Note: the PDK is modified. The flow below ran on ASAP7 with modified .lib files, in which the cells' delays, pin capacitances and power were randomly rescaled. The results are therefore not those of the original ASAP7. The other PDK files (.lef, .gds, wire RC) are unchanged.

==> config.mk <==
export PLATFORM = asap7
export DESIGN_NAME = ahb_cmd_master
export DESIGN_NICKNAME = d
export VERILOG_FILES = /design/src/rtl/ahb_master_pkg.sv /design/src/rtl/sync_fifo.sv /design/src/rtl/ahb_cmd_master.sv
export SDC_FILE = /design/constraint.sdc
export NUM_CORES = 1
export LEC_CHECK = 0
export BUFFER_PORTS_ARGS = -buffer_cell BUFx2_ASAP7_75t_R
export CAP_MARGIN = 15
export CORE_ASPECT_RATIO = 1.1
export CORE_UTILIZATION = 25
export CORNER = TC
export DETAILED_ROUTE_END_ITERATION = 6
export PLACE_DENSITY = 0.4
export SLEW_MARGIN = 15
export SYNTH_ARGS = -nofsm -noshare
export SYNTH_HDL_FRONTEND = slang
export SYNTH_SLANG_ARGS = --single-unit
export TC_NLDM_LIB_FILES = /design/modified/asap7sc7p5t_AO_RVT_TT_nldm_211120.lib /design/modified/asap7sc7p5t_INVBUF_RVT_TT_nldm_220122.lib /design/modified/asap7sc7p5t_OA_RVT_TT_nldm_211120.lib /design/modified/asap7sc7p5t_SIMPLE_RVT_TT_nldm_211120.lib /design/modified/asap7sc7p5t_SEQ_RVT_TT_nldm_220123.lib
==> constraint.sdc <==
# times in ps, capacitances in fF
create_clock -name HCLK -period 460 [get_ports HCLK]
set_input_delay 69 -clock HCLK [delete_from_list [all_inputs] [get_ports HCLK]]
set_output_delay 69 -clock HCLK [all_outputs]
set_load 10 [all_outputs]
==> src/rtl/ahb_master_pkg.sv <==
`default_nettype none
// ============================================================================
//  Module      : ahb_master_pkg
//  Description : Shared constants for the AHB command master: FSM state
//                encodings, HADDR field positions and default widths.
//  Revision    : 1.0  initial release
// ============================================================================
package ahb_master_pkg;

    localparam int ADDR_W_DEF     = 7;
    localparam int DATA_W_DEF     = 32;
    localparam int FIFO_DEPTH_DEF = 4;
    localparam int TIMEOUT_DEF    = 16;

    // HADDR layout: [SLV_MSB:SLV_LSB] selects the APB slave, [PADDR_MSB:0] is PADDR
    localparam int SLV_MSB   = 6;
    localparam int SLV_LSB   = 5;
    localparam int PADDR_MSB = 4;

    typedef logic [1:0] state_t;
    localparam state_t ST_IDLE = 2'd0;
    localparam state_t ST_ADDR = 2'd1;
    localparam state_t ST_DATA = 2'd2;

    function automatic logic [SLV_MSB-SLV_LSB:0] slave_of(input logic [SLV_MSB:0] addr);
        return addr[SLV_MSB:SLV_LSB];
    endfunction

endpackage
`default_nettype wire

==> src/rtl/sync_fifo.sv <==
`default_nettype none
// ============================================================================
//  Module      : sync_fifo
//  Description : Single-clock FIFO with occupancy count; a push while full is
//                refused regardless of a same-cycle pop.
//  Revision    : 1.0  initial release
// ============================================================================
module sync_fifo #(
    parameter int DEPTH = 4,
    parameter int WIDTH = 40
) (
    input  logic                     clk,
    input  logic                     rst,
    input  logic                     i_push,
    input  logic [WIDTH-1:0]         i_wdata,
    input  logic                     i_pop,
    output logic [WIDTH-1:0]         o_rdata,
    output logic                     o_full,
    output logic [$clog2(DEPTH):0]   o_count
);

    localparam int                  c_PTR_W = $clog2(DEPTH);
    localparam logic [c_PTR_W:0]    c_FULL  = (c_PTR_W+1)'(DEPTH);

    logic [WIDTH-1:0]   r_mem [DEPTH];
    logic [c_PTR_W-1:0] r_wr_ptr;
    logic [c_PTR_W-1:0] r_rd_ptr;
    logic [c_PTR_W:0]   r_count;

    logic w_full;
    logic w_empty;
    logic w_do_push;
    logic w_do_pop;

    assign w_full    = (r_count == c_FULL);
    assign w_empty   = (r_count == '0);
    assign w_do_push = i_push && !w_full;
    assign w_do_pop  = i_pop && !w_empty;

    always_ff @(posedge clk) begin
        if (w_do_push) begin
            r_mem[r_wr_ptr] <= i_wdata;
        end
    end

    // Depth is a power of two, so the pointers wrap by natural overflow
    always_ff @(posedge clk or posedge rst) begin
        if (rst) begin
            r_wr_ptr <= '0;
            r_rd_ptr <= '0;
            r_count  <= '0;
        end else begin
            if (w_do_push) begin
                r_wr_ptr <= r_wr_ptr + 1'b1;
            end
            if (w_do_pop) begin
                r_rd_ptr <= r_rd_ptr + 1'b1;
            end
            case ({w_do_push, w_do_pop})
                2'b10:   r_count <= r_count + 1'b1;
                2'b01:   r_count <= r_count - 1'b1;
                default: r_count <= r_count;
            endcase
        end
    end

    assign o_rdata = r_mem[r_rd_ptr];
    assign o_full  = w_full;
    assign o_count = r_count;

endmodule
`default_nettype wire

==> src/rtl/ahb_cmd_master.sv <==
`default_nettype none
// ============================================================================
//  Module      : ahb_cmd_master
//  Description : AHB-Lite master turning buffered CPU commands into single
//                transfers (address phase, data phase) with timeout abort.
//  Revision    : 1.0  initial release
// ============================================================================
module ahb_cmd_master
    import ahb_master_pkg::*;
#(
    parameter int ADDR_W     = ADDR_W_DEF,
    parameter int DATA_W     = DATA_W_DEF,
    parameter int FIFO_DEPTH = FIFO_DEPTH_DEF,
    parameter int TIMEOUT    = TIMEOUT_DEF
) (
    input  logic              HCLK,
    input  logic              RESET,
    input  logic              cmd_valid,
    output logic              cmd_ready,
    input  logic              cmd_write,
    input  logic [ADDR_W-1:0] cmd_addr,
    input  logic [DATA_W-1:0] cmd_wdata,
    output logic              rsp_valid,
    output logic              rsp_write,
    output logic              rsp_err,
    output logic [DATA_W-1:0] rsp_rdata,
    output logic              HSEL,
    output logic [ADDR_W-1:0] HADDR,
    output logic              HWRITE,
    output logic [DATA_W-1:0] HWDATA,
    output logic              HREADY,
    input  logic              HREADYOUT,
    input  logic [DATA_W-1:0] HRDATA
);

    localparam int                 c_ENTRY_W = 1 + ADDR_W + DATA_W;
    localparam int                 c_CNT_W   = $clog2(TIMEOUT + 1);
    localparam int                 c_OCC_W   = $clog2(FIFO_DEPTH) + 1;
    localparam logic [c_CNT_W-1:0] c_TIMEOUT = c_CNT_W'(TIMEOUT);

    logic [c_ENTRY_W-1:0] w_head;
    logic                 w_head_write;
    logic [ADDR_W-1:0]    w_head_addr;
    logic [DATA_W-1:0]    w_head_wdata;
    logic                 w_full;
    logic [c_OCC_W-1:0]   w_count;
    logic                 w_has_cmd;
    logic                 w_pop;
    logic                 w_done;
    logic                 w_tmo;
    logic [c_CNT_W-1:0]   w_wait_inc;
    state_t               w_state_nxt;

    state_t               r_state;
    logic                 r_hsel;
    logic [ADDR_W-1:0]    r_haddr;
    logic                 r_hwrite;
    logic [DATA_W-1:0]    r_hwdata;
    logic [DATA_W-1:0]    r_wdata_hold;
    logic [c_CNT_W-1:0]   r_wait_cnt;
    logic                 r_rsp_valid;
    logic                 r_rsp_write;
    logic                 r_rsp_err;
    logic [DATA_W-1:0]    r_rsp_rdata;

    sync_fifo #(
        .DEPTH (FIFO_DEPTH),
        .WIDTH (c_ENTRY_W)
    ) u_fifo (
        .clk     (HCLK),
        .rst     (RESET),
        .i_push  (cmd_valid),
        .i_wdata ({cmd_write, cmd_addr, cmd_wdata}),
        .i_pop   (w_pop),
        .o_rdata (w_head),
        .o_full  (w_full),
        .o_count (w_count)
    );

    assign {w_head_write, w_head_addr, w_head_wdata} = w_head;
    assign w_has_cmd  = (w_count != '0);
    assign w_wait_inc = r_wait_cnt + 1'b1;

    always_comb begin
        w_state_nxt = r_state;
        w_pop       = 1'b0;
        w_done      = 1'b0;
        w_tmo       = 1'b0;
        case (r_state)
            ST_IDLE: begin
                if (w_has_cmd && HREADYOUT) begin
                    w_pop       = 1'b1;
                    w_state_nxt = ST_ADDR;
                end
            end
            ST_ADDR: begin
                w_state_nxt = ST_DATA;
            end
            ST_DATA: begin
                if (HREADYOUT) begin
                    w_done      = 1'b1;
                    w_state_nxt = ST_IDLE;
                end else if (w_wait_inc == c_TIMEOUT) begin
                    w_tmo       = 1'b1;
                    w_state_nxt = ST_IDLE;
                end
            end
            default: begin
                w_state_nxt = ST_IDLE;
            end
        endcase
    end

    always_ff @(posedge HCLK or posedge RESET) begin
        if (RESET) begin
            r_state <= ST_IDLE;
        end else begin
            r_state <= w_state_nxt;
        end
    end

    // Bus and response registers; HADDR/HWRITE only move when a command is popped
    always_ff @(posedge HCLK or posedge RESET) begin
        if (RESET) begin
            r_hsel       <= 1'b0;
            r_haddr      <= '0;
            r_hwrite     <= 1'b0;
            r_hwdata     <= '0;
            r_wdata_hold <= '0;
            r_wait_cnt   <= '0;
            r_rsp_valid  <= 1'b0;
            r_rsp_write  <= 1'b0;
            r_rsp_err    <= 1'b0;
            r_rsp_rdata  <= '0;
        end else begin
            r_rsp_valid <= w_done || w_tmo;
            if (w_pop) begin
                r_hsel       <= 1'b1;
                r_haddr      <= w_head_addr;
                r_hwrite     <= w_head_write;
                r_wdata_hold <= w_head_wdata;
            end
            if (r_state == ST_ADDR) begin
                r_hsel     <= 1'b0;
                r_hwdata   <= r_hwrite ? r_wdata_hold : '0;
                r_wait_cnt <= '0;
            end
            if ((r_state == ST_DATA) && !HREADYOUT) begin
                r_wait_cnt <= w_wait_inc;
            end
            if (w_done) begin
                r_rsp_write <= r_hwrite;
                r_rsp_err   <= 1'b0;
                r_rsp_rdata <= r_hwrite ? '0 : HRDATA;
            end
            if (w_tmo) begin
                r_rsp_write <= r_hwrite;
                r_rsp_err   <= 1'b1;
                r_rsp_rdata <= '0;
            end
        end
    end

    assign cmd_ready = !w_full;
    assign HSEL      = r_hsel;
    assign HADDR     = r_haddr;
    assign HWRITE    = r_hwrite;
    assign HWDATA    = r_hwdata;
    assign HREADY    = HREADYOUT;
    assign rsp_valid = r_rsp_valid;
    assign rsp_write = r_rsp_write;
    assign rsp_err   = r_rsp_err;
    assign rsp_rdata = r_rsp_rdata;

endmodule
`default_nettype wire

==> asap7_excerpts/config.mk <==
# Excerpt of asap7/config.mk
# The design's config.mk overrides what is set with ?=.
export DONT_USE_CELLS          = *x1p*_ASAP7* *xp*_ASAP7*
export DONT_USE_CELLS          += SDF* ICG*
export IO_PLACER_H             ?= M4
export IO_PLACER_V             ?= M5
export MIN_ROUTING_LAYER       ?= M2
export MIN_CLK_ROUTING_LAYER   ?= M4
export MAX_ROUTING_LAYER       ?= M7
==> asap7_excerpts/tech.lef <==
# Excerpt of asap7/lef/asap7_tech_1x_201209.lef
LAYER M1
  TYPE ROUTING ;
  DIRECTION VERTICAL ;
  PITCH 0.036 ;
  WIDTH 0.018 ;
END M1
LAYER M2
  TYPE ROUTING ;
  DIRECTION HORIZONTAL ;
  WIDTH 0.018 ;
  PITCH 0.045 0.036 ;
END M2
LAYER M3
  TYPE ROUTING ;
  DIRECTION VERTICAL ;
  PITCH 0.036 ;
  WIDTH 0.018 ;
END M3
LAYER M4
  TYPE ROUTING ;
  DIRECTION HORIZONTAL ;
  PITCH 0.048 ;
  WIDTH 0.024 ;
END M4
LAYER M5
  TYPE ROUTING ;
  DIRECTION VERTICAL ;
  PITCH 0.048 ;
  WIDTH 0.024 ;
END M5
LAYER M6
  TYPE ROUTING ;
  DIRECTION HORIZONTAL ;
  PITCH 0.064 ;
  WIDTH 0.032 ;
END M6
LAYER M7
  TYPE ROUTING ;
  DIRECTION VERTICAL ;
  PITCH 0.064 ;
  WIDTH 0.032 ;
  TYPE ROUTING ;
  DIRECTION VERTICAL ;
END M7
# Excerpt of asap7/lef/asap7sc7p5t_28_R_1x_220121a.lef
SITE asap7sc7p5t
  CLASS CORE ;
  SIZE 0.054 BY 0.270 ;
END asap7sc7p5t
==> asap7_excerpts/setRC.tcl <==
# Excerpt of asap7/setRC.tcl
# kohm/um and fF/um, for estimates until the routed wires are extracted.
set_layer_rc -layer M2 -resistance 4.62311E-02 -capacitance 1.84542E-01
set_layer_rc -layer M3 -resistance 3.63251E-02 -capacitance 1.53955E-01
set_layer_rc -layer M4 -resistance 2.03083E-02 -capacitance 1.89434E-01
set_layer_rc -layer M5 -resistance 1.93005E-02 -capacitance 1.71593E-01
set_layer_rc -layer M6 -resistance 1.18619E-02 -capacitance 1.76146E-01
set_layer_rc -layer M7 -resistance 1.25311E-02 -capacitance 1.47030E-01
set_wire_rc -signal -resistance 3.23151E-02 -capacitance 1.73323E-01
set_wire_rc -clock -resistance 5.13971E-02 -capacitance 1.44549E-01
==> asap7_excerpts/modified/cells.lib <==
/* modified .lib: these are not the original PDK's values */
/* Excerpt of the modified library that the flow read. It holds, for a selection of cell families,
   the type with the most total area after synthesis of run 1. Some cells of the worst setup path
   after layout of run 1 are included. Delay tables are given for some arcs of that path, cut to the
   rows and columns near its slews and loads. The other tables are samples, cut to their first index
   points. All files have the units and conditions of the first. Everything else is left out. */
/* /design/modified/asap7sc7p5t_AO_RVT_TT_nldm_211120.lib (modified) */
library (asap7sc7p5t_AO_RVT_TT_nldm_211120) {
  delay_model : table_lookup;
  capacitive_load_unit (1,ff);
  leakage_power_unit : "1pW";
  time_unit : "1ps";
  voltage_unit : "1V";
  input_threshold_pct_fall : 50;
  input_threshold_pct_rise : 50;
  nom_voltage : 0.7;
  output_threshold_pct_fall : 50;
  output_threshold_pct_rise : 50;
  slew_lower_threshold_pct_fall : 10;
  slew_lower_threshold_pct_rise : 10;
  slew_upper_threshold_pct_fall : 90;
  slew_upper_threshold_pct_rise : 90;
  lu_table_template (delay_template_7x7_x1) {
    variable_1 : input_net_transition;
    variable_2 : total_output_net_capacitance;
  }
  power_lut_template (power_template_7x7_x1) {
    variable_1 : input_transition_time;
    variable_2 : total_output_net_capacitance;
  }
  cell (AO21x1_ASAP7_75t_R) {
    area : 0.08748;
    leakage_power () {
      value : 131.04;
    }
    pin (Y) {
      direction : output;
      function : "(A1 * A2) + (B)";
      max_capacitance : 46.08;
      timing () {
        related_pin : "A1";
        timing_sense : positive_unate;
        timing_type : combinational;
        cell_rise (delay_template_7x7_x1) {
          index_1 ("5, 10, 20");
          index_2 ("0.72, 1.44, 2.88");
          values ( \
            "18.3431, 21.9433, 28.4854", \
            "19.5619, 23.1604, 29.6965", \
            "21.8008, 25.4031, 31.9525" \
          );
        }
      }
      internal_power () {
        related_pin : "B";
        when : "(!A1 * !A2)";
        rise_power (power_template_7x7_x1) {
          index_1 ("5, 10");
          index_2 ("0.72, 1.44, 2.88");
          values ( \
            "0.0586218, 0.0609731, 0.0628981", \
            "0.056209, 0.0584275, 0.0604232" \
          );
        }
      }
    }
    pin (A1) {
      direction : input;
      capacitance : 0.578266;
      rise_capacitance : 0.578266;
      fall_capacitance : 0.569378;
    }
    pin (A2) {
      direction : input;
      capacitance : 0.592821;
      rise_capacitance : 0.592821;
      fall_capacitance : 0.592394;
    }
    pin (B) {
      direction : input;
      capacitance : 0.593566;
      rise_capacitance : 0.58709;
      fall_capacitance : 0.593566;
    }
  }
}
/* /design/modified/asap7sc7p5t_INVBUF_RVT_TT_nldm_220122.lib (modified) */
library (asap7sc7p5t_INVBUF_RVT_TT_nldm_211120) {
  lu_table_template (delay_template_7x7_x1) {
    variable_1 : input_net_transition;
    variable_2 : total_output_net_capacitance;
  }
  power_lut_template (power_template_7x7_x1) {
    variable_1 : input_transition_time;
    variable_2 : total_output_net_capacitance;
  }
  cell (BUFx2_ASAP7_75t_R) {
    area : 0.0729;
    leakage_power () {
      value : 145.976;
    }
    pin (Y) {
      direction : output;
      function : "A";
      max_capacitance : 92.16;
      timing () {
        related_pin : "A";
        timing_sense : positive_unate;
        timing_type : combinational;
        cell_rise (delay_template_7x7_x1) {
          index_1 ("10, 20, 40");
          index_2 ("2.88, 5.76, 11.52");
          values ( \
            "22.4455, 28.6647, 40.2873", \
            "25.7702, 31.8505, 43.4703", \
            "31.3504, 37.4941, 49.1637" \
          );
        }
      }
    }
    pin (A) {
      direction : input;
      capacitance : 0.45948;
      rise_capacitance : 0.45948;
      fall_capacitance : 0.459438;
    }
  }
  cell (INVx1_ASAP7_75t_R) {
    area : 0.04374;
    leakage_power () {
      value : 34.2764;
    }
    pin (Y) {
      direction : output;
      function : "!A";
      max_capacitance : 46.08;
      timing () {
        related_pin : "A";
        timing_sense : negative_unate;
        timing_type : combinational;
        cell_rise (delay_template_7x7_x1) {
          index_1 ("5, 10, 20");
          index_2 ("0.72, 1.44, 2.88");
          values ( \
            "5.73293, 8.16824, 12.9277", \
            "7.22047, 9.6412, 14.3697", \
            "9.62236, 12.6729, 17.5666" \
          );
        }
      }
      internal_power () {
        related_pin : "A";
        rise_power (power_template_7x7_x1) {
          index_1 ("5, 10");
          index_2 ("0.72, 1.44");
          values ( \
            "0.086319, 0.0885775", \
            "0.0825283, 0.084659" \
          );
        }
      }
    }
    pin (A) {
      direction : input;
      capacitance : 0.719116;
      rise_capacitance : 0.719116;
      fall_capacitance : 0.718791;
    }
  }
}
/* /design/modified/asap7sc7p5t_OA_RVT_TT_nldm_211120.lib (modified) */
library (asap7sc7p5t_OA_RVT_TT_nldm_211120) {
  lu_table_template (delay_template_7x7_x1) {
    variable_1 : input_net_transition;
    variable_2 : total_output_net_capacitance;
  }
  cell (OA211x2_ASAP7_75t_R) {
    area : 0.11664;
    leakage_power () {
      value : 112.497;
    }
    pin (Y) {
      direction : output;
      function : "(A1 * B * C) + (A2 * B * C)";
      max_capacitance : 92.16;
      timing () {
        related_pin : "A1";
        timing_sense : positive_unate;
        timing_type : combinational;
        cell_rise (delay_template_7x7_x1) {
          index_1 ("5, 10, 20");
          index_2 ("1.44, 2.88, 5.76");
          values ( \
            "32.0405, 37.1396, 45.653", \
            "33.7566, 38.8621, 47.3655", \
            "37.5262, 42.6132, 51.0915" \
          );
        }
      }
    }
    pin (A1) {
      direction : input;
      capacitance : 0.497854;
      rise_capacitance : 0.492785;
      fall_capacitance : 0.497854;
    }
    pin (A2) {
      direction : input;
      capacitance : 0.527246;
      rise_capacitance : 0.526984;
      fall_capacitance : 0.527246;
    }
    pin (B) {
      direction : input;
      capacitance : 0.401688;
      rise_capacitance : 0.401688;
      fall_capacitance : 0.3953;
    }
    pin (C) {
      direction : input;
      capacitance : 0.412543;
      rise_capacitance : 0.412543;
      fall_capacitance : 0.403773;
    }
  }
}
/* /design/modified/asap7sc7p5t_SIMPLE_RVT_TT_nldm_211120.lib (modified) */
library (asap7sc7p5t_SIMPLE_RVT_TT_nldm_211120) {
  lu_table_template (delay_template_7x7_x1) {
    variable_1 : input_net_transition;
    variable_2 : total_output_net_capacitance;
  }
  cell (AND3x1_ASAP7_75t_R) {
    area : 0.08748;
    leakage_power () {
      value : 75.57;
    }
    pin (Y) {
      direction : output;
      function : "(A * B * C)";
      max_capacitance : 46.08;
      timing () {
        related_pin : "A";
        timing_sense : positive_unate;
        timing_type : combinational;
        cell_rise (delay_template_7x7_x1) {
          index_1 ("5, 10");
          index_2 ("0.72, 1.44, 2.88");
          values ( \
            "18.1797, 21.319, 26.688", \
            "19.2552, 22.4338, 27.7411" \
          );
        }
      }
    }
    pin (A) {
      direction : input;
      capacitance : 0.678218;
      rise_capacitance : 0.677467;
      fall_capacitance : 0.678218;
    }
    pin (B) {
      direction : input;
      capacitance : 0.635967;
      rise_capacitance : 0.635967;
      fall_capacitance : 0.622266;
    }
    pin (C) {
      direction : input;
      capacitance : 0.635133;
      rise_capacitance : 0.635133;
      fall_capacitance : 0.620169;
    }
  }
  cell (NAND2x1_ASAP7_75t_R) {
    area : 0.08748;
    leakage_power () {
      value : 62.9525;
    }
    pin (Y) {
      direction : output;
      function : "(!A) + (!B)";
      max_capacitance : 46.08;
      timing () {
        related_pin : "A";
        timing_sense : negative_unate;
        timing_type : combinational;
        cell_rise (delay_template_7x7_x1) {
          index_1 ("10, 20, 40");
          index_2 ("2.88, 5.76");
          values ( \
            "16.9421, 26.2329", \
            "19.9164, 29.2067", \
            "26.0376, 35.4145" \
          );
        }
      }
    }
    pin (A) {
      direction : input;
      capacitance : 0.752539;
      rise_capacitance : 0.752539;
      fall_capacitance : 0.725018;
    }
    pin (B) {
      direction : input;
      capacitance : 0.752652;
      rise_capacitance : 0.751521;
      fall_capacitance : 0.752652;
    }
  }
  cell (NOR2x1_ASAP7_75t_R) {
    area : 0.08748;
    leakage_power () {
      value : 71.3946;
    }
    pin (Y) {
      direction : output;
      function : "(!A * !B)";
      max_capacitance : 46.08;
      timing () {
        related_pin : "A";
        timing_sense : negative_unate;
        timing_type : combinational;
        cell_rise (delay_template_7x7_x1) {
          index_1 ("5, 10, 20");
          index_2 ("0.72, 1.44");
          values ( \
            "8.9263, 11.6247", \
            "10.3724, 13.0921", \
            "12.6685, 15.6948" \
          );
        }
      }
    }
    pin (A) {
      direction : input;
      capacitance : 1.01137;
      rise_capacitance : 0.97338;
      fall_capacitance : 1.01137;
    }
    pin (B) {
      direction : input;
      capacitance : 1.02735;
      rise_capacitance : 1.02735;
      fall_capacitance : 1.02486;
    }
  }
  cell (OR2x2_ASAP7_75t_R) {
    area : 0.08748;
    pin (Y) {
      direction : output;
      function : "(A) + (B)";
      max_capacitance : 92.16;
      timing () {
        related_pin : "B";
        timing_sense : positive_unate;
        timing_type : combinational;
        cell_rise (delay_template_7x7_x1) {
          index_1 ("10, 20, 40, 80");
          index_2 ("1.44, 2.88");
          values ( \
            "23.89, 28.1071", \
            "27.9774, 32.0834", \
            "34.7784, 38.9722", \
            "44.087, 48.4412" \
          );
        }
      }
    }
    pin (A) {
      direction : input;
      capacitance : 0.597926;
      rise_capacitance : 0.58464;
      fall_capacitance : 0.597926;
    }
    pin (B) {
      direction : input;
      capacitance : 0.614502;
      rise_capacitance : 0.614502;
      fall_capacitance : 0.61308;
    }
  }
  cell (OR3x1_ASAP7_75t_R) {
    area : 0.08748;
    leakage_power () {
      value : 70.1384;
    }
    pin (Y) {
      direction : output;
      function : "(A) + (B) + (C)";
      max_capacitance : 46.08;
    }
    pin (A) {
      direction : input;
      capacitance : 0.697981;
      rise_capacitance : 0.697981;
      fall_capacitance : 0.695506;
    }
    pin (B) {
      direction : input;
      capacitance : 0.652613;
      rise_capacitance : 0.639257;
      fall_capacitance : 0.652613;
    }
    pin (C) {
      direction : input;
      capacitance : 0.652951;
      rise_capacitance : 0.638348;
      fall_capacitance : 0.652951;
    }
  }
  cell (TIEHIx1_ASAP7_75t_R) {
    area : 0.04374;
    leakage_power () {
      value : 0.5261;
    }
    pin (H) {
      direction : output;
      function : "1";
    }
  }
  cell (XNOR2x2_ASAP7_75t_R) {
    area : 0.16038;
    leakage_power () {
      value : 215.249;
    }
    pin (Y) {
      direction : output;
      function : "(A * B) + (!A * !B)";
      max_capacitance : 92.16;
      timing () {
        related_pin : "A";
        timing_sense : positive_unate;
        timing_type : combinational;
        when : "B";
        cell_rise (delay_template_7x7_x1) {
          index_1 ("5, 10");
          index_2 ("1.44, 2.88, 5.76");
          values ( \
            "17.6518, 20.6308, 25.7467", \
            "18.5825, 21.5612, 26.6781" \
          );
        }
      }
    }
    pin (A) {
      direction : input;
      capacitance : 0.81703;
      rise_capacitance : 0.81345;
      fall_capacitance : 0.81703;
    }
    pin (B) {
      direction : input;
      capacitance : 0.789892;
      rise_capacitance : 0.789892;
      fall_capacitance : 0.702047;
    }
  }
}
/* /design/modified/asap7sc7p5t_SEQ_RVT_TT_nldm_220123.lib (modified) */
library (asap7sc7p5t_SEQ_RVT_TT_nldm_220123) {
  lu_table_template (delay_template_7x7) {
    variable_1 : input_net_transition;
    variable_2 : total_output_net_capacitance;
  }
  power_lut_template (passive_power_template_7x1) {
    variable_1 : input_transition_time;
  }
  cell (DFFASRHQNx1_ASAP7_75t_R) {
    area : 0.37908;
    pin (QN) {
      direction : output;
      function : "IQN";
      max_capacitance : 46.08;
      timing () {
        related_pin : "CLK";
        timing_sense : non_unate;
        timing_type : rising_edge;
        cell_fall (delay_template_7x7) {
          index_1 ("5, 10, 20, 40");
          index_2 ("2.88, 5.76, 11.52");
          values ( \
            "47.0513, 56.4517, 71.582", \
            "48.2618, 57.6621, 72.7958", \
            "50.6143, 60.0164, 75.1513", \
            "54.5817, 63.9866, 79.1322" \
          );
        }
      }
    }
    pin (CLK) {
      direction : input;
      capacitance : 0.532334;
      rise_capacitance : 0.532334;
      fall_capacitance : 0.53026;
    }
    pin (D) {
      direction : input;
      capacitance : 0.645931;
      rise_capacitance : 0.645931;
      fall_capacitance : 0.642568;
    }
    pin (RESETN) {
      direction : input;
      capacitance : 0.850758;
      rise_capacitance : 0.850758;
      fall_capacitance : 0.847923;
    }
    pin (SETN) {
      direction : input;
      capacitance : 1.24137;
      rise_capacitance : 1.23883;
      fall_capacitance : 1.24137;
    }
    ff (IQN,IQNN) {
      clear : "!SETN";
      clocked_on : "CLK";
      next_state : "!D";
      preset : "!RESETN";
    }
  }
  cell (DFFHQNx1_ASAP7_75t_R) {
    area : 0.2916;
    leakage_power () {
      value : 176.897;
    }
    pin (QN) {
      direction : output;
      function : "IQN";
      max_capacitance : 46.08;
    }
    pin (CLK) {
      direction : input;
      capacitance : 0.545946;
      rise_capacitance : 0.545637;
      fall_capacitance : 0.545946;
      internal_power () {
        when : "(!D * !QN)";
        fall_power (passive_power_template_7x1) {
          index_1 ("5, 10, 20");
          values ( \
            "0.327087, 0.325131, 0.321768" \
          );
        }
      }
    }
    pin (D) {
      direction : input;
      capacitance : 0.642645;
      rise_capacitance : 0.642645;
      fall_capacitance : 0.639062;
    }
    ff (IQN,IQNN) {
      clocked_on : "CLK";
      next_state : "!D";
    }
  }
}
# results with the modified .lib
After elaboration in Yosys (flattened, before gate mapping):

Memories as Yosys holds them, arrays and structs flattened. A register that Yosys moved wholly into a read port is not among the register bits.
Cells that the tools add are included.

* bits in writable memories: 160
* flip-flop bits (word level): 82
* memories: 1
* logic and storage cells: 67
* input bits: 76
* output and inout port bits: 78

* multiplexer cells: 26
* $add $sub $neg: 5
* reductions and logical operators: 16
* equal/unequal tests: 8

Memories
* u_fifo.r_mem: depth 4, width 40, read ports 1, clocked after memory_dff 1, wr ports 1, RTL line sync_fifo.sv:25 `logic [WIDTH-1:0] r_mem [DEPTH];`

Operators with widths (count)
* $mux W32: 4
* $mux W1: 15
* $mux W5: 2
* $reduce_bool A2 Y1: 4
* $mux W2: 3
* $pmux W2 S3: 1
* $pmux W3 S2: 1
* $add A5 B1 Y5 const B: 1
* $eq A5 B5 Y1 const B: 1
* $add A2 B1 Y2 const B: 2
* $eq A2 B1 Y1 const B: 2
* $eq A2 B2 Y1 const B: 2
* $logic_and A1 B1 Y1: 4
* $add A3 B1 Y3 const B: 1
* $eq A3 B3 Y1 const B: 1
* $logic_not A1 Y1: 3
* $logic_not A3 Y1: 1
* $ne A3 B3 Y1 const B: 1
* $reduce_bool A3 Y1: 1
* $sub A3 B1 Y3 const B: 1
* $logic_not A2 Y1: 1
* $ne A2 B2 Y1 const B: 1
* $reduce_and A2 Y1: 1
* $logic_or A1 B1 Y1: 1

Logic depth before layout (Yosys ltp):

Gate-level depths: netlist of run 1.

* depth after elaboration: 7
* gate-level depth with buffers: 7
* depth with buffers taken out: 5

Modules after synthesis:

A second synthesis of run 1 with hierarchy kept.

* cells, all modules: 1353
* area, all modules: 193.637 um2

By module, submodules not included
* sync_fifo: instances 1, area an instance 116.407 um2, cells each 834
* ahb_cmd_master: instances 1, area an instance 77.230 um2, cells each 519

Worst setup path after synthesis of run 1:

OpenSTA, ideal clock, no wires.

* kind: register -> register
* start point: reg r_wait_cnt[1]
* end point: reg r_rsp_rdata[10], in the netlist rsp_rdata[10]
* path slack: 224.1 ps
* library setup time: 6.1 ps
* path buffers: 2
* arrival: 229.8 ps
* stages on the path, launching flop included: 7
* cell sequence: DFFASRHQNx1 -> BUFx4f -> OR4x1 -> NOR2x2 -> OAI21x1 -> BUFx4f -> AO22x2

* longest elaborated chain between the ends: 6

RTL lines
* from (decl): RTL line ahb_cmd_master.sv:60 `logic [c_CNT_W-1:0] r_wait_cnt;`
* from (signal assigned): RTL line ahb_cmd_master.sv:149 `r_wait_cnt <= w_wait_inc;`
* $add A5 B1 Y5 (*): RTL line ahb_cmd_master.sv:82 `assign w_wait_inc = r_wait_cnt + 1'b1;`
* $eq A5 B5 Y1 (*): RTL line ahb_cmd_master.sv:103 `end else if (w_wait_inc == c_TIMEOUT) begin`
* $mux W1 (*): RTL line ahb_cmd_master.sv:103
* $mux W1 (*): RTL line ahb_cmd_master.sv:100 `if (HREADYOUT) begin`
* $mux W1 (*): RTL line ahb_cmd_master.sv:89 `case (r_state)`
* $mux W32 or $reduce_bool A2 Y1 (tied branches)
* to (signal assigned): RTL line ahb_cmd_master.sv:154 `r_rsp_rdata <= r_hwrite ? '0 : HRDATA;`
* to (decl): RTL line ahb_cmd_master.sv:64 `logic [DATA_W-1:0] r_rsp_rdata;`

Mark *: on every way between the ends. The rest lies on a longest branch, timed or not.
A chain may end at the register's enable or synchronous reset.

Worst setup path in the final report of run 1:

* start point: reg u_fifo.r_count[0], in the netlist u_fifo.o_count[0]
* end point: out cmd_ready

* longest elaborated chain between the ends: 2

RTL lines
* from (decl): RTL line sync_fifo.sv:28 `logic [c_PTR_W:0] r_count;`
* from (signal assigned): RTL line sync_fifo.sv:60 `2'b10: r_count <= r_count + 1'b1;`
* from (signal assigned): RTL line sync_fifo.sv:61 `2'b01: r_count <= r_count - 1'b1;`
* from (signal assigned): RTL line sync_fifo.sv:62 `default: r_count <= r_count;`
* $eq A3 B3 Y1: RTL line sync_fifo.sv:35 `assign w_full = (r_count == c_FULL);`
* $logic_not A1 Y1: RTL line ahb_cmd_master.sv:164 `assign cmd_ready = !w_full;`
* to (decl): RTL line ahb_cmd_master.sv:19 `output logic cmd_ready,`

Every way passes these cells.

The excerpt's cells in the synthesized netlist of run 1:

Instances and area
* DFFHQNx1: count 160, total area 46.656 um2
* DFFASRHQNx1: count 122, total area 46.248 um2
* AO21x1: count 162, total area 14.172 um2
* INVx1: count 191, total area 8.354 um2
* OA211x2: count 70, total area 8.165 um2
* NAND2x1: count 88, total area 7.698 um2
* AND3x1: count 85, total area 7.436 um2
* BUFx2: count 80, total area 5.832 um2
* OR3x1: count 63, total area 5.511 um2
* NOR2x1: count 14, total area 1.225 um2
* XNOR2x2: count 7, total area 1.123 um2
* OR2x2: count 2, total area 0.175 um2
* TIEHIx1: count 1, total area 0.044 um2
* types not in the excerpt (19): count 254, total area 29.656 um2
* total: count 1299, total area 182.294 um2

Worst setup path after layout of run 1, arc by arc:

Loads are pin plus wire capacitance. Wire resistance can move a delay away from a plain table lookup.

* kind: register -> output
* launch clock arrival: 88.2 ps

Arc by arc
* DFFASRHQNx1: arc CLK->QN, transitions rise->fall, input wire delay 0.0 ps, input slew 17.1 ps, load capacitance 5.17 fF, arc delay 57.1 ps
* NAND2x1: arc A->Y, transitions fall->rise, input wire delay 0.7 ps, input slew 39.0 ps, load capacitance 3.96 fF, arc delay 29.1 ps
* OR2x2: arc B->Y, transitions rise->rise, input wire delay 0.5 ps, input slew 37.3 ps, load capacitance 0.55 fF, arc delay 31.3 ps
* BUFx2: arc A->Y, transitions rise->rise, input wire delay 0.0 ps, input slew 10.3 ps, load capacitance 10.80 fF, arc delay 37.5 ps

* arrival: 246.8 ps
* required time: 391.0 ps
* path slack: 144.2 ps

# results with the modified .lib
==> flow_summary.yaml, run 1 <==
status:
  status: "complete, no violations"
placement:
  hpwl_um: 2860
  port_buffers: 153
  gp_congestion: 0.523
worst_setup_path:
  critical_path_arrival_ps: 247
  r2r-start: "u_fifo.o_count[0]"
  r2r_end: "u_fifo.r_mem[3][10]"
  r2r_slack_ps: 156
  reg2reg_depth: 5
  critPathKind: "reg -> out"
  setup.worst_path.start: "u_fifo.o_count[0]"
  critPathMaxFanout: 6
  endpoint: "cmd_ready"
  cp-start-kind: "register"
  worstPathRequired_ps: 391
  end_kind: "output port"
cells_and_area:
  nets: 1594
  syn_to_final_growth_pct: 14.5
  multi_input_area_sq_um: 72.3
  register_area_sq_um: 92.9
  layout-drive-gt1-share_pct: 24.6
  fillers: 3292
  n_antenna_cell: 0
clock_tree:
  clockRootBuffer: "BUFx8"
  clock_latency_ps: 89
  cts_resized: 0
  cts_num_sinks: 282
  clk_path_buf_depth: 3
  clk_pin_slew_ps: 17
  cts_buffers: 21
  cts_tree: "done"
  h-tree-depth: 1
sta:
  finalCritPeriodShare_pct: 68.6
  relSlewSlack_pct: 25.2
  hold_violations: 0
  max_slew.worst_pin.slew_ps: 239
  setup_violations: 0
  finalMaxSlewViolations: 0
  fin_skew_ps: 8.04
  tns_ps: 0
  fin_crit_ps: 316
  hold_ws_ps: 7.54
  grt_setup_unrepaired: "no"
  max_freq_ghz: 3.17
floorplanning:
  ios: 154
  die_y_um: 30.3
  dieArea_sq_um: 841
  initial_core_util_pct: 25.3
  num_rows: 104
  die_x_um: 27.7
  core_sq_um: 722
pwr:
  p_int_mw: 1.44
  comb_power_share_pct: 52.4
  p_sw_mw: 1.66
  power.share.sequential_pct: 31.0
  power.share.clock_pct: 16.6
  swShare_pct: 53.4
  finalPower_mw: 3.10
  power_leakage_nw: 128
  power.density_nw_per_um2: 14800
  peakVddDrop_mv: 3.76
synth:
  synth_top_area_share_pct: 25.6
  synth_area_leaders: "DFFHQNx1 (26%), DFFASRHQNx1 (25%), AO21x1 (7.8%)"
  netlist_instances: 1299
  yosysWarnings: 1
  yosysTopAreaCell: "DFFHQNx1"
  synth_xor_area_share_pct: 0.616
  yosysSeqAreaShare_pct: 51.0
  syn_area_sq_um: 182
  synthAdderAreaFrac_pct: 0
  synth_seq_cells: 282
  synth_top_flop_cell: "DFFHQNx1"
  avgSynthCellArea_sq_um: 0.140
  yosys.area_share.simple_pct: 12.9
  synth-async-reset-ratio_pct: 43.3
  synth_comb_area_leader: "compound AO/OA/AOI/OAI gates"
  synth-compound-area-share_pct: 26.2
  ys_types: 32
route:
  dr_wl_m3_um: 1970
  ant_nets: 0
  wl_m4_um: 400
  wl_um: 4570
  wl_per_cell_um: 2.55
  vias: 12300
  highest_layer: "M5"
  route.detailed.drc: 0
  drt-m2-wl_um: 2120
  detail_route.first_pass.iterations: 4
  via_per_inst: 6.86
  first_iter_violations: 175
global_routing:
  grt_max_degree: 76
  globalRouteTotalUtil_pct: 6.33
  grt_first_pass_wirelength_um: 6680
  overflow: 0
  grt_pass1_vias: 10500
min_path:
  hold_path_class: "in -> reg"
  hp-start: "HRDATA[0]"
run:
  max-cap-violations: 0
[per-stage QoR]
stage	util [%]	cells	instance area [sq um]	setup slack, ps
6_report	28.9	1792	209	144
5_1_grt	28.9	1792	209	130
4_1_cts	28.8	1785	208	138
3_5_place_dp	27.7	1747	200	126
3_3_place_gp	27.7	1747	200	128
2_1_floorplan	-	1420	188	70.6
[registers in the layout (all words and copies together), names as in the netlist]
register	flops
r_wait_cnt	5
rsp_err	1
r_state	2
rsp_write	1
u_fifo.r_wr_ptr	2
u_fifo.r_rd_ptr	2
HWDATA	32
r_wdata_hold	32
rsp_valid	1
u_fifo.o_count	3
HADDR	7
rsp_rdata	32
u_fifo.r_mem	160
HWRITE	1
HSEL	1
[per-layer routing]
layer	GRT usage (%)	vias to the layer above
M1	-	4665
M4	2.29	76
M6	0	0
M2	16.7	7056
M3	11.2	490
M5	0.964	0
M7	0	-
[cells by family after synthesis]
| logic type | count (synthesis) |
|---|---|
| compound gates | 443 |
| buf+inv | 300 |
| flops | 282 |
| simple gates | 266 |
| xor+xnor | 7 |
| other cells | 1 |
[layout by cell type (no fill, tap or decap), types with 13 or more instances in the layout]
cell,netlist,layout
BUFx2,80,167
OA21x2,43,43
NOR2x1,14,14
OA211x2,70,70
BUFx3,21,14
OAI21x1,38,38
DFFASRHQNx1,122,122
AO21x1,162,162
OR3x1,63,63
NAND2x1,88,88
DFFHQNx1,160,160
BUFx16f,0,18
TIEHIx1,1,122
AOI21x1,81,81
AO221x1,13,13
AND3x1,85,85
AO22x2,28,28
INVx1,191,189
[how the worst min path moves through the flow]
stage | to | slack, ps | cells past startpoint
floorplan | rsp_write | 44 | 1
global placement | HWDATA[29] | 45 | 1
detailed placement | HWDATA[16] | 45 | 1
CTS | rsp_rdata[21] | 0.09 | 2
global route | rsp_rdata[14] | 0.02 | 2
finish | rsp_rdata[0] | 8 | 2
[cells in the mapped netlist, types with 4 or more instances]
master and count:
DFFHQNx1 160, NOR2x1 14, AO221x1 13, XNOR2x2 7, AO22x1 5, OR4x1 5, BUFx3 21, OA211x2 70
BUFx2 80, OA21x2 43, DFFASRHQNx1 122, AOI21x1 81, AND2x2 4, NAND2x1 88, OR3x1 63, OAI21x1 38
AO22x2 28, AND3x1 85, BUFx5 4, AO21x1 162, INVx1 191
[power by group through the flow]
| stage | clock network, mW | registers, mW | logic, mW |
|---|---|---|---|
| 5_1_grt | 0.549 | 0.984 | 1.72 |
| 4_1_cts | 0.531 | 0.964 | 1.65 |
| 6_report | 0.514 | 0.960 | 1.63 |
| 2_1_floorplan | 0 | 0.924 | 1.43 |
| 3_5_place_dp | 0 | 0.976 | 1.64 |
| 3_3_place_gp | 0 | 0.975 | 1.64 |
[worst max-delay path, cell delays in order, from the launching register on]
cell         delay (ps)
DFFASRHQNx1          57
NAND2x1              29
OR2x2                31
BUFx2                38
[final cells by class]
type	instances	area share (%)
clock buffer	30	3.49
clock inverter	6	0.314
multi-input combinational	716	34.7
tap	261	3.65
timing repair buffer	184	6.80
sequential	282	44.5
inverter	191	4.03
tie	122	2.56
[timing repair]
item                                   CTS  global route
hold buffers                             2             7
endpoints found under the hold margin    2             7
setup buffers                            0             0
No activity file was read; power rests on OpenSTA's default activity.
==> run 2: changes to the inputs <==
ABC_AREA = 1   (was default)
PLACE_DENSITY = 0.39   (was 0.4)
clock period = 330 ps   (was 460 ps; I/O delays follow)
# results with the modified .lib
==> flow_summary.yaml, run 2 <==
floorplanning:
  dieArea_sq_um: 938
  die_y_um: 32.0
  die_x_um: 29.3
  ios: 154
  core_sq_um: 808
  num_rows: 110
  initial_core_util_pct: 25.3
placement:
  hpwl_um: 3190
  gp_congestion: 0.520
  dp_slack_ps: 70.8
  dp_cells: 2091
  port_buffers: 153
  dpl_cell_area_sq_um: 224
pwr:
  power_leakage_nw: 148
  power.share.clock_pct: 17.2
  swShare_pct: 55.5
  power.share.sequential_pct: 29.5
  comb_power_share_pct: 53.3
  peakVddDrop_mv: 5.37
  p_int_mw: 1.89
  power.density_nw_per_um2: 17600
  p_sw_mw: 2.36
cells_and_area:
  nets: 2030
  regMostFlops: "u_fifo.r_mem"
  final_common_cell: "NAND2x1"
  final_core_util_pct: 29.8
  fillers: 3950
  syn_to_final_growth_pct: 17.5
  fin_cells: 2244
  multi_input_area_sq_um: 91.1
  final_cell_mix: "NAND2x1 (518), BUFx2 (270), INVx1 (255)"
  largest_reg_flops: 160
  n_antenna_cell: 0
  layout-drive-gt1-share_pct: 18.4
  fin_area_sq_um: 241
  register_area_sq_um: 92.9
global_routing:
  globalRouteTotalUtil_pct: 5.91
  overflow: 0
  grt_first_pass_wirelength_um: 7060
  grt_pass1_vias: 12100
  grt_max_degree: 57
clock_tree:
  clk_path_buf_depth: 3
  cts_buffers: 21
  clockRootBuffer: "BUFx8"
  clk_pin_slew_ps: 19
  post-cts-setup-buffer-count: 0
  cts_tree: "done"
  clock_latency_ps: 91
  cts_num_sinks: 282
  h-tree-depth: 1
sta:
  tns_ps: 0
  finalMaxSlewViolations: 0
  finalCritPeriodShare_pct: 81.4
  relSlewSlack_pct: 53.4
  setup_violations: 0
  hold_violations: 0
  fin_skew_ps: 9.13
  fin_crit_ps: 269
  max_slew.worst_pin.slew_ps: 149
  grt_setup_unrepaired: "no"
  max_freq_ghz: 3.72
  setup_ws_ps: 61.3
route:
  wl_per_cell_um: 2.06
  wl_m4_um: 226
  via_per_inst: 5.75
  ant_nets: 0
  vias: 12900
  detail_route.first_pass.iterations: 3
  route.detailed.drc: 0
  first_iter_violations: 160
  wl_um: 4620
  drt-m2-wl_um: 2220
  dr_wl_m3_um: 2050
synth:
  ys_types: 26
  yosysSeqAreaShare_pct: 45.3
  yosysMostFrequentCell: "NAND2x1"
  synth_seq_cells: 282
  syn_area_sq_um: 205
  yosysWarnings: 1
  netlist_instances: 1592
  synth_top_flop_cell: "DFFHQNx1"
  avgSynthCellArea_sq_um: 0.129
  netlist_top_cells_count: "NAND2x1 (518), INVx1 (256), DFFHQNx1 (160)"
  yosys.area_share.simple_pct: 34.0
  synthAdderAreaFrac_pct: 0
  synth_comb_area_leader: "simple AND/OR/NAND/NOR gates"
  synth-async-reset-ratio_pct: 43.3
  synth-compound-area-share_pct: 9.86
  synth_top_area_share_pct: 22.8
  synth_area_leaders: "DFFHQNx1 (23%), DFFASRHQNx1 (23%), NAND2x1 (22%)"
  yosysTopAreaCell: "DFFHQNx1"
  synth_xor_area_share_pct: 0.548
worst_setup_path:
  critPathKind: "reg -> out"
  end_kind: "output port"
  critical_path_arrival_ps: 219
  cp-start-kind: "register"
  critPathMaxFanout: 5
  worstPathRequired_ps: 281
status:
  status: "complete, no violations"
run:
  max-cap-violations: 0
min_path:
  hold_path_class: "in -> reg"
## run 2: cell count changes after synthesis, sizes merged, moves of 50 or more
cell and delta:
NAND2 +436, NOR2 +130, INV +70, OA211 -70, OR3 -62, AND3 -50
## run 2: logic make-up after synthesis
family | count (synthesis)
AOI/OAI and AO/OA | 202
xor gates and xnor gates | 7
buffers and inverters | 346
DFF | 282
other | 1
and+or+nand+nor | 754
## run 2: layout make-up
type                       count  area share [%]
clock buffer                  29            3.11
clock inverter                 8           0.212
inverter                     261            4.80
multi-input combinational    963            37.8
sequential                   282            38.6
tap                          276            3.34
tie                          122            2.22
timing repair buffer         303            9.91
## run 2: repair_timing
action | 4_1_cts | 5_1_grt
hold buffers | 116 | 0
gates resized for setup | 0 | 0
endpoints found under the hold margin | 219 | 0
## run 2: worst max-delay path: stages, from the launching register on
cell and delay [ps]:
DFFASRHQNx1 61, NAND3x2 24, BUFx2 42
## run 2: power groups by stage
stage	registers [mW]	logic, mW	clock network (mW)
2_1_floorplan	1.24	1.97	0
3_3_place_gp	1.27	2.28	0
3_5_place_dp	1.27	2.28	0
4_1_cts	1.26	2.31	0.754
5_1_grt	1.28	2.43	0.783
6_report	1.25	2.26	0.730
## run 2: per-layer routing
metal	global-route usage, %	share of wire [%]
M2	15.5	48
M3	11.0	44
M4	1.19	4.9
M5	1.20	2.6
M6	0	0
M7	0	0
## run 2: path summary, 6_finish.rpt
| kind | start | to | slack, ps | depth (start not counted) |
|---|---|---|---|---|
| max | u_fifo.o_count[1] | cmd_ready | 61 | 2 |
| min | cmd_wdata[26] | u_fifo.r_mem[0][26] | 5 | 4 |
| max reg2reg | u_fifo.o_count[2] | u_fifo.r_mem[3][35] | 73 | 8 |
| min reg2reg | u_fifo.r_mem[1][15] | u_fifo.r_mem[1][15] | 41 | 1 |
| max in group asynchronous | RESET | rsp_rdata[8] | 211 | 4 |
| min in group asynchronous | RESET | rsp_rdata[10] | 6 | 3 |
## run 2: metrics by stage
step	hold WS, ps	total power, mW
detailed placement	41.4	3.56
global route	0.210	4.50
finish	5.06	4.25
global placement	41.1	3.55
CTS	0.0378	4.32
floorplan	40.1	3.21
==> run 3: changes to the inputs <==
PLACE_DENSITY = 0.41   (was 0.39)
clock period = 230 ps   (was 330 ps; I/O delays follow)
# results with the modified .lib
==> flow_summary.yaml, run 3 (synthesis results as in run 2) <==
clock_tree:
  cts_tree: "done"
  cts_buffers: 21
  clk_path_buf_depth: 3
  clock_latency_ps: 89
  h-tree-depth: 1
  clk_pin_slew_ps: 16
  clockRootBuffer: "BUFx8"
  cts_num_sinks: 282
route:
  detail_route.first_pass.iterations: 4
  route.detailed.drc: 0
  wl_per_cell_um: 1.93
  wl_um: 4540
  first_iter_violations: 182
  via_per_inst: 5.62
  vias: 13200
  ant_nets: 0
worst_setup_path:
  setup.worst_path.start: "u_fifo.o_count[2]"
  path_cells: "INVx2, NAND3x2, BUFx6f"
  end_kind: "output port"
  crit_slowest_cell: "DFFASRHQNx1"
  critPathKind: "reg -> out"
  r2r-start: "r_wait_cnt[1]"
  cpPeakStageDelay_ps: 46
  worstPathRequired_ps: 196
  critPathMaxFanout: 2
  critical_path_arrival_ps: 187
  cp-start-kind: "register"
floorplanning:
  die_x_um: 29.3
  initial_core_util_pct: 25.3
  core_sq_um: 808
  ios: 154
  dieArea_sq_um: 938
  die_y_um: 32.0
  num_rows: 110
cells_and_area:
  multi_input_area_sq_um: 91.2
  largest_reg_flops: 160
  register_area_sq_um: 92.9
  n_antenna_cell: 0
  nets: 2132
  final_common_cell: "NAND2x1"
  layout-drive-gt1-share_pct: 22.7
  regMostFlops: "u_fifo.r_mem"
  fillers: 3930
  final_cell_mix: "NAND2x1 (517), BUFx2 (337), INVx1 (253)"
  syn_to_final_growth_pct: 22.1
sta:
  fin_skew_ps: 8.19
  setup_ws_ps: 8.57
  hold_violations: 0
  finalMaxSlewViolations: 0
  max_freq_ghz: 4.52
  tns_ps: 0
  fin_crit_ps: 221
  hold_ws_ps: 5.81
  grt_setup_unrepaired: "yes"
  max_slew.worst_pin.slew_ps: 108
  finalCritPeriodShare_pct: 96.3
  setup_violations: 0
  relSlewSlack_pct: 66.1
global_routing:
  grt_pass1_vias: 12700
  overflow: 0
  globalRouteTotalUtil_pct: 5.84
  grt_max_degree: 36
  grt_first_pass_wirelength_um: 7050
placement:
  dp_slack_ps: 15.8
  port_buffers: 153
  gp_congestion: 0.528
  hpwl_um: 3300
pwr:
  finalPower_mw: 6.24
  power_leakage_nw: 163
  power.density_nw_per_um2: 25000
  peakVddDrop_mv: 8.63
min_path:
  hold_path_class: "in -> reg"
  hp-start: "cmd_addr[2]"
status:
  status: "complete, no violations"
run:
  max-cap-violations: 0
==> run 3: changes by cell type in the layout (fill, tap and decap cells not counted), sizes merged <==
cell | previous run | this run
INV | 269 | 265
BUF | 332 | 438
==> run 3: path summary, 6_finish.rpt <==
| kind | end | slack (ps) | cells past startpoint |
|---|---|---|---|
| worst max-delay path | cmd_ready | 9 | 3 |
| worst min-delay path | u_fifo.r_mem[3][34] | 6 | 5 |
| worst max register to register | rsp_rdata[5] | 13 | 7 |
| worst min register to register | u_fifo.r_mem[1][4] | 41 | 1 |
| max in group asynchronous | HWDATA[2] | 144 | 5 |
| min in group asynchronous | rsp_rdata[5] | 6 | 4 |
==> run 3: area by class of cell <==
cell class	count	area share, %
timing repair buffer	405	13.0
clock inverter	4	0.122
inverter	261	4.63
tap	276	3.22
multi-input combinational	963	36.5
sequential	282	37.1
clock buffer	33	3.29
tie	122	2.13
==> run 3: layer usage <==
layer | track usage [%] | routed length, um
M2 | 15.0 | 2120
M3 | 11.2 | 2050
M4 | 1.23 | 252
M5 | 1.18 | 120
M6 | 0 | 0
M7 | 0 | 0
==> run 3: critical path: cells and delay by family (launching register included) <==
family	cells	cell delay (ps)
simple gates	1	13
buf+inv	2	36
flops	1	46
==> run 3: timing repair <==
item,in CTS,in global routing
setup endpoints to repair,2,31
setup buffers,4,0
gates resized for setup,6,5
hold endpoints to repair,216,0
hold buffers,183,0
==> run 3: stage by stage <==
stage	instances	util [%]	area, sq um
5_1_grt	2346	30.9	250
2_1_floorplan	1713	-	210
4_1_cts	2346	30.9	250
3_3_place_gp	2122	28.2	228
6_report	2346	30.9	250
3_5_place_dp	2122	28.2	228
==> run 3: power breakdown <==
| group | switching, mW | internal [mW] | leakage, nW | total [mW] |
|---|---|---|---|---|
| sequential | 0.348 | 1.44 | 43.1 | 1.79 |
| combinational | 2.47 | 0.902 | 106 | 3.37 |
| clock | 0.585 | 0.501 | 13.8 | 1.09 |
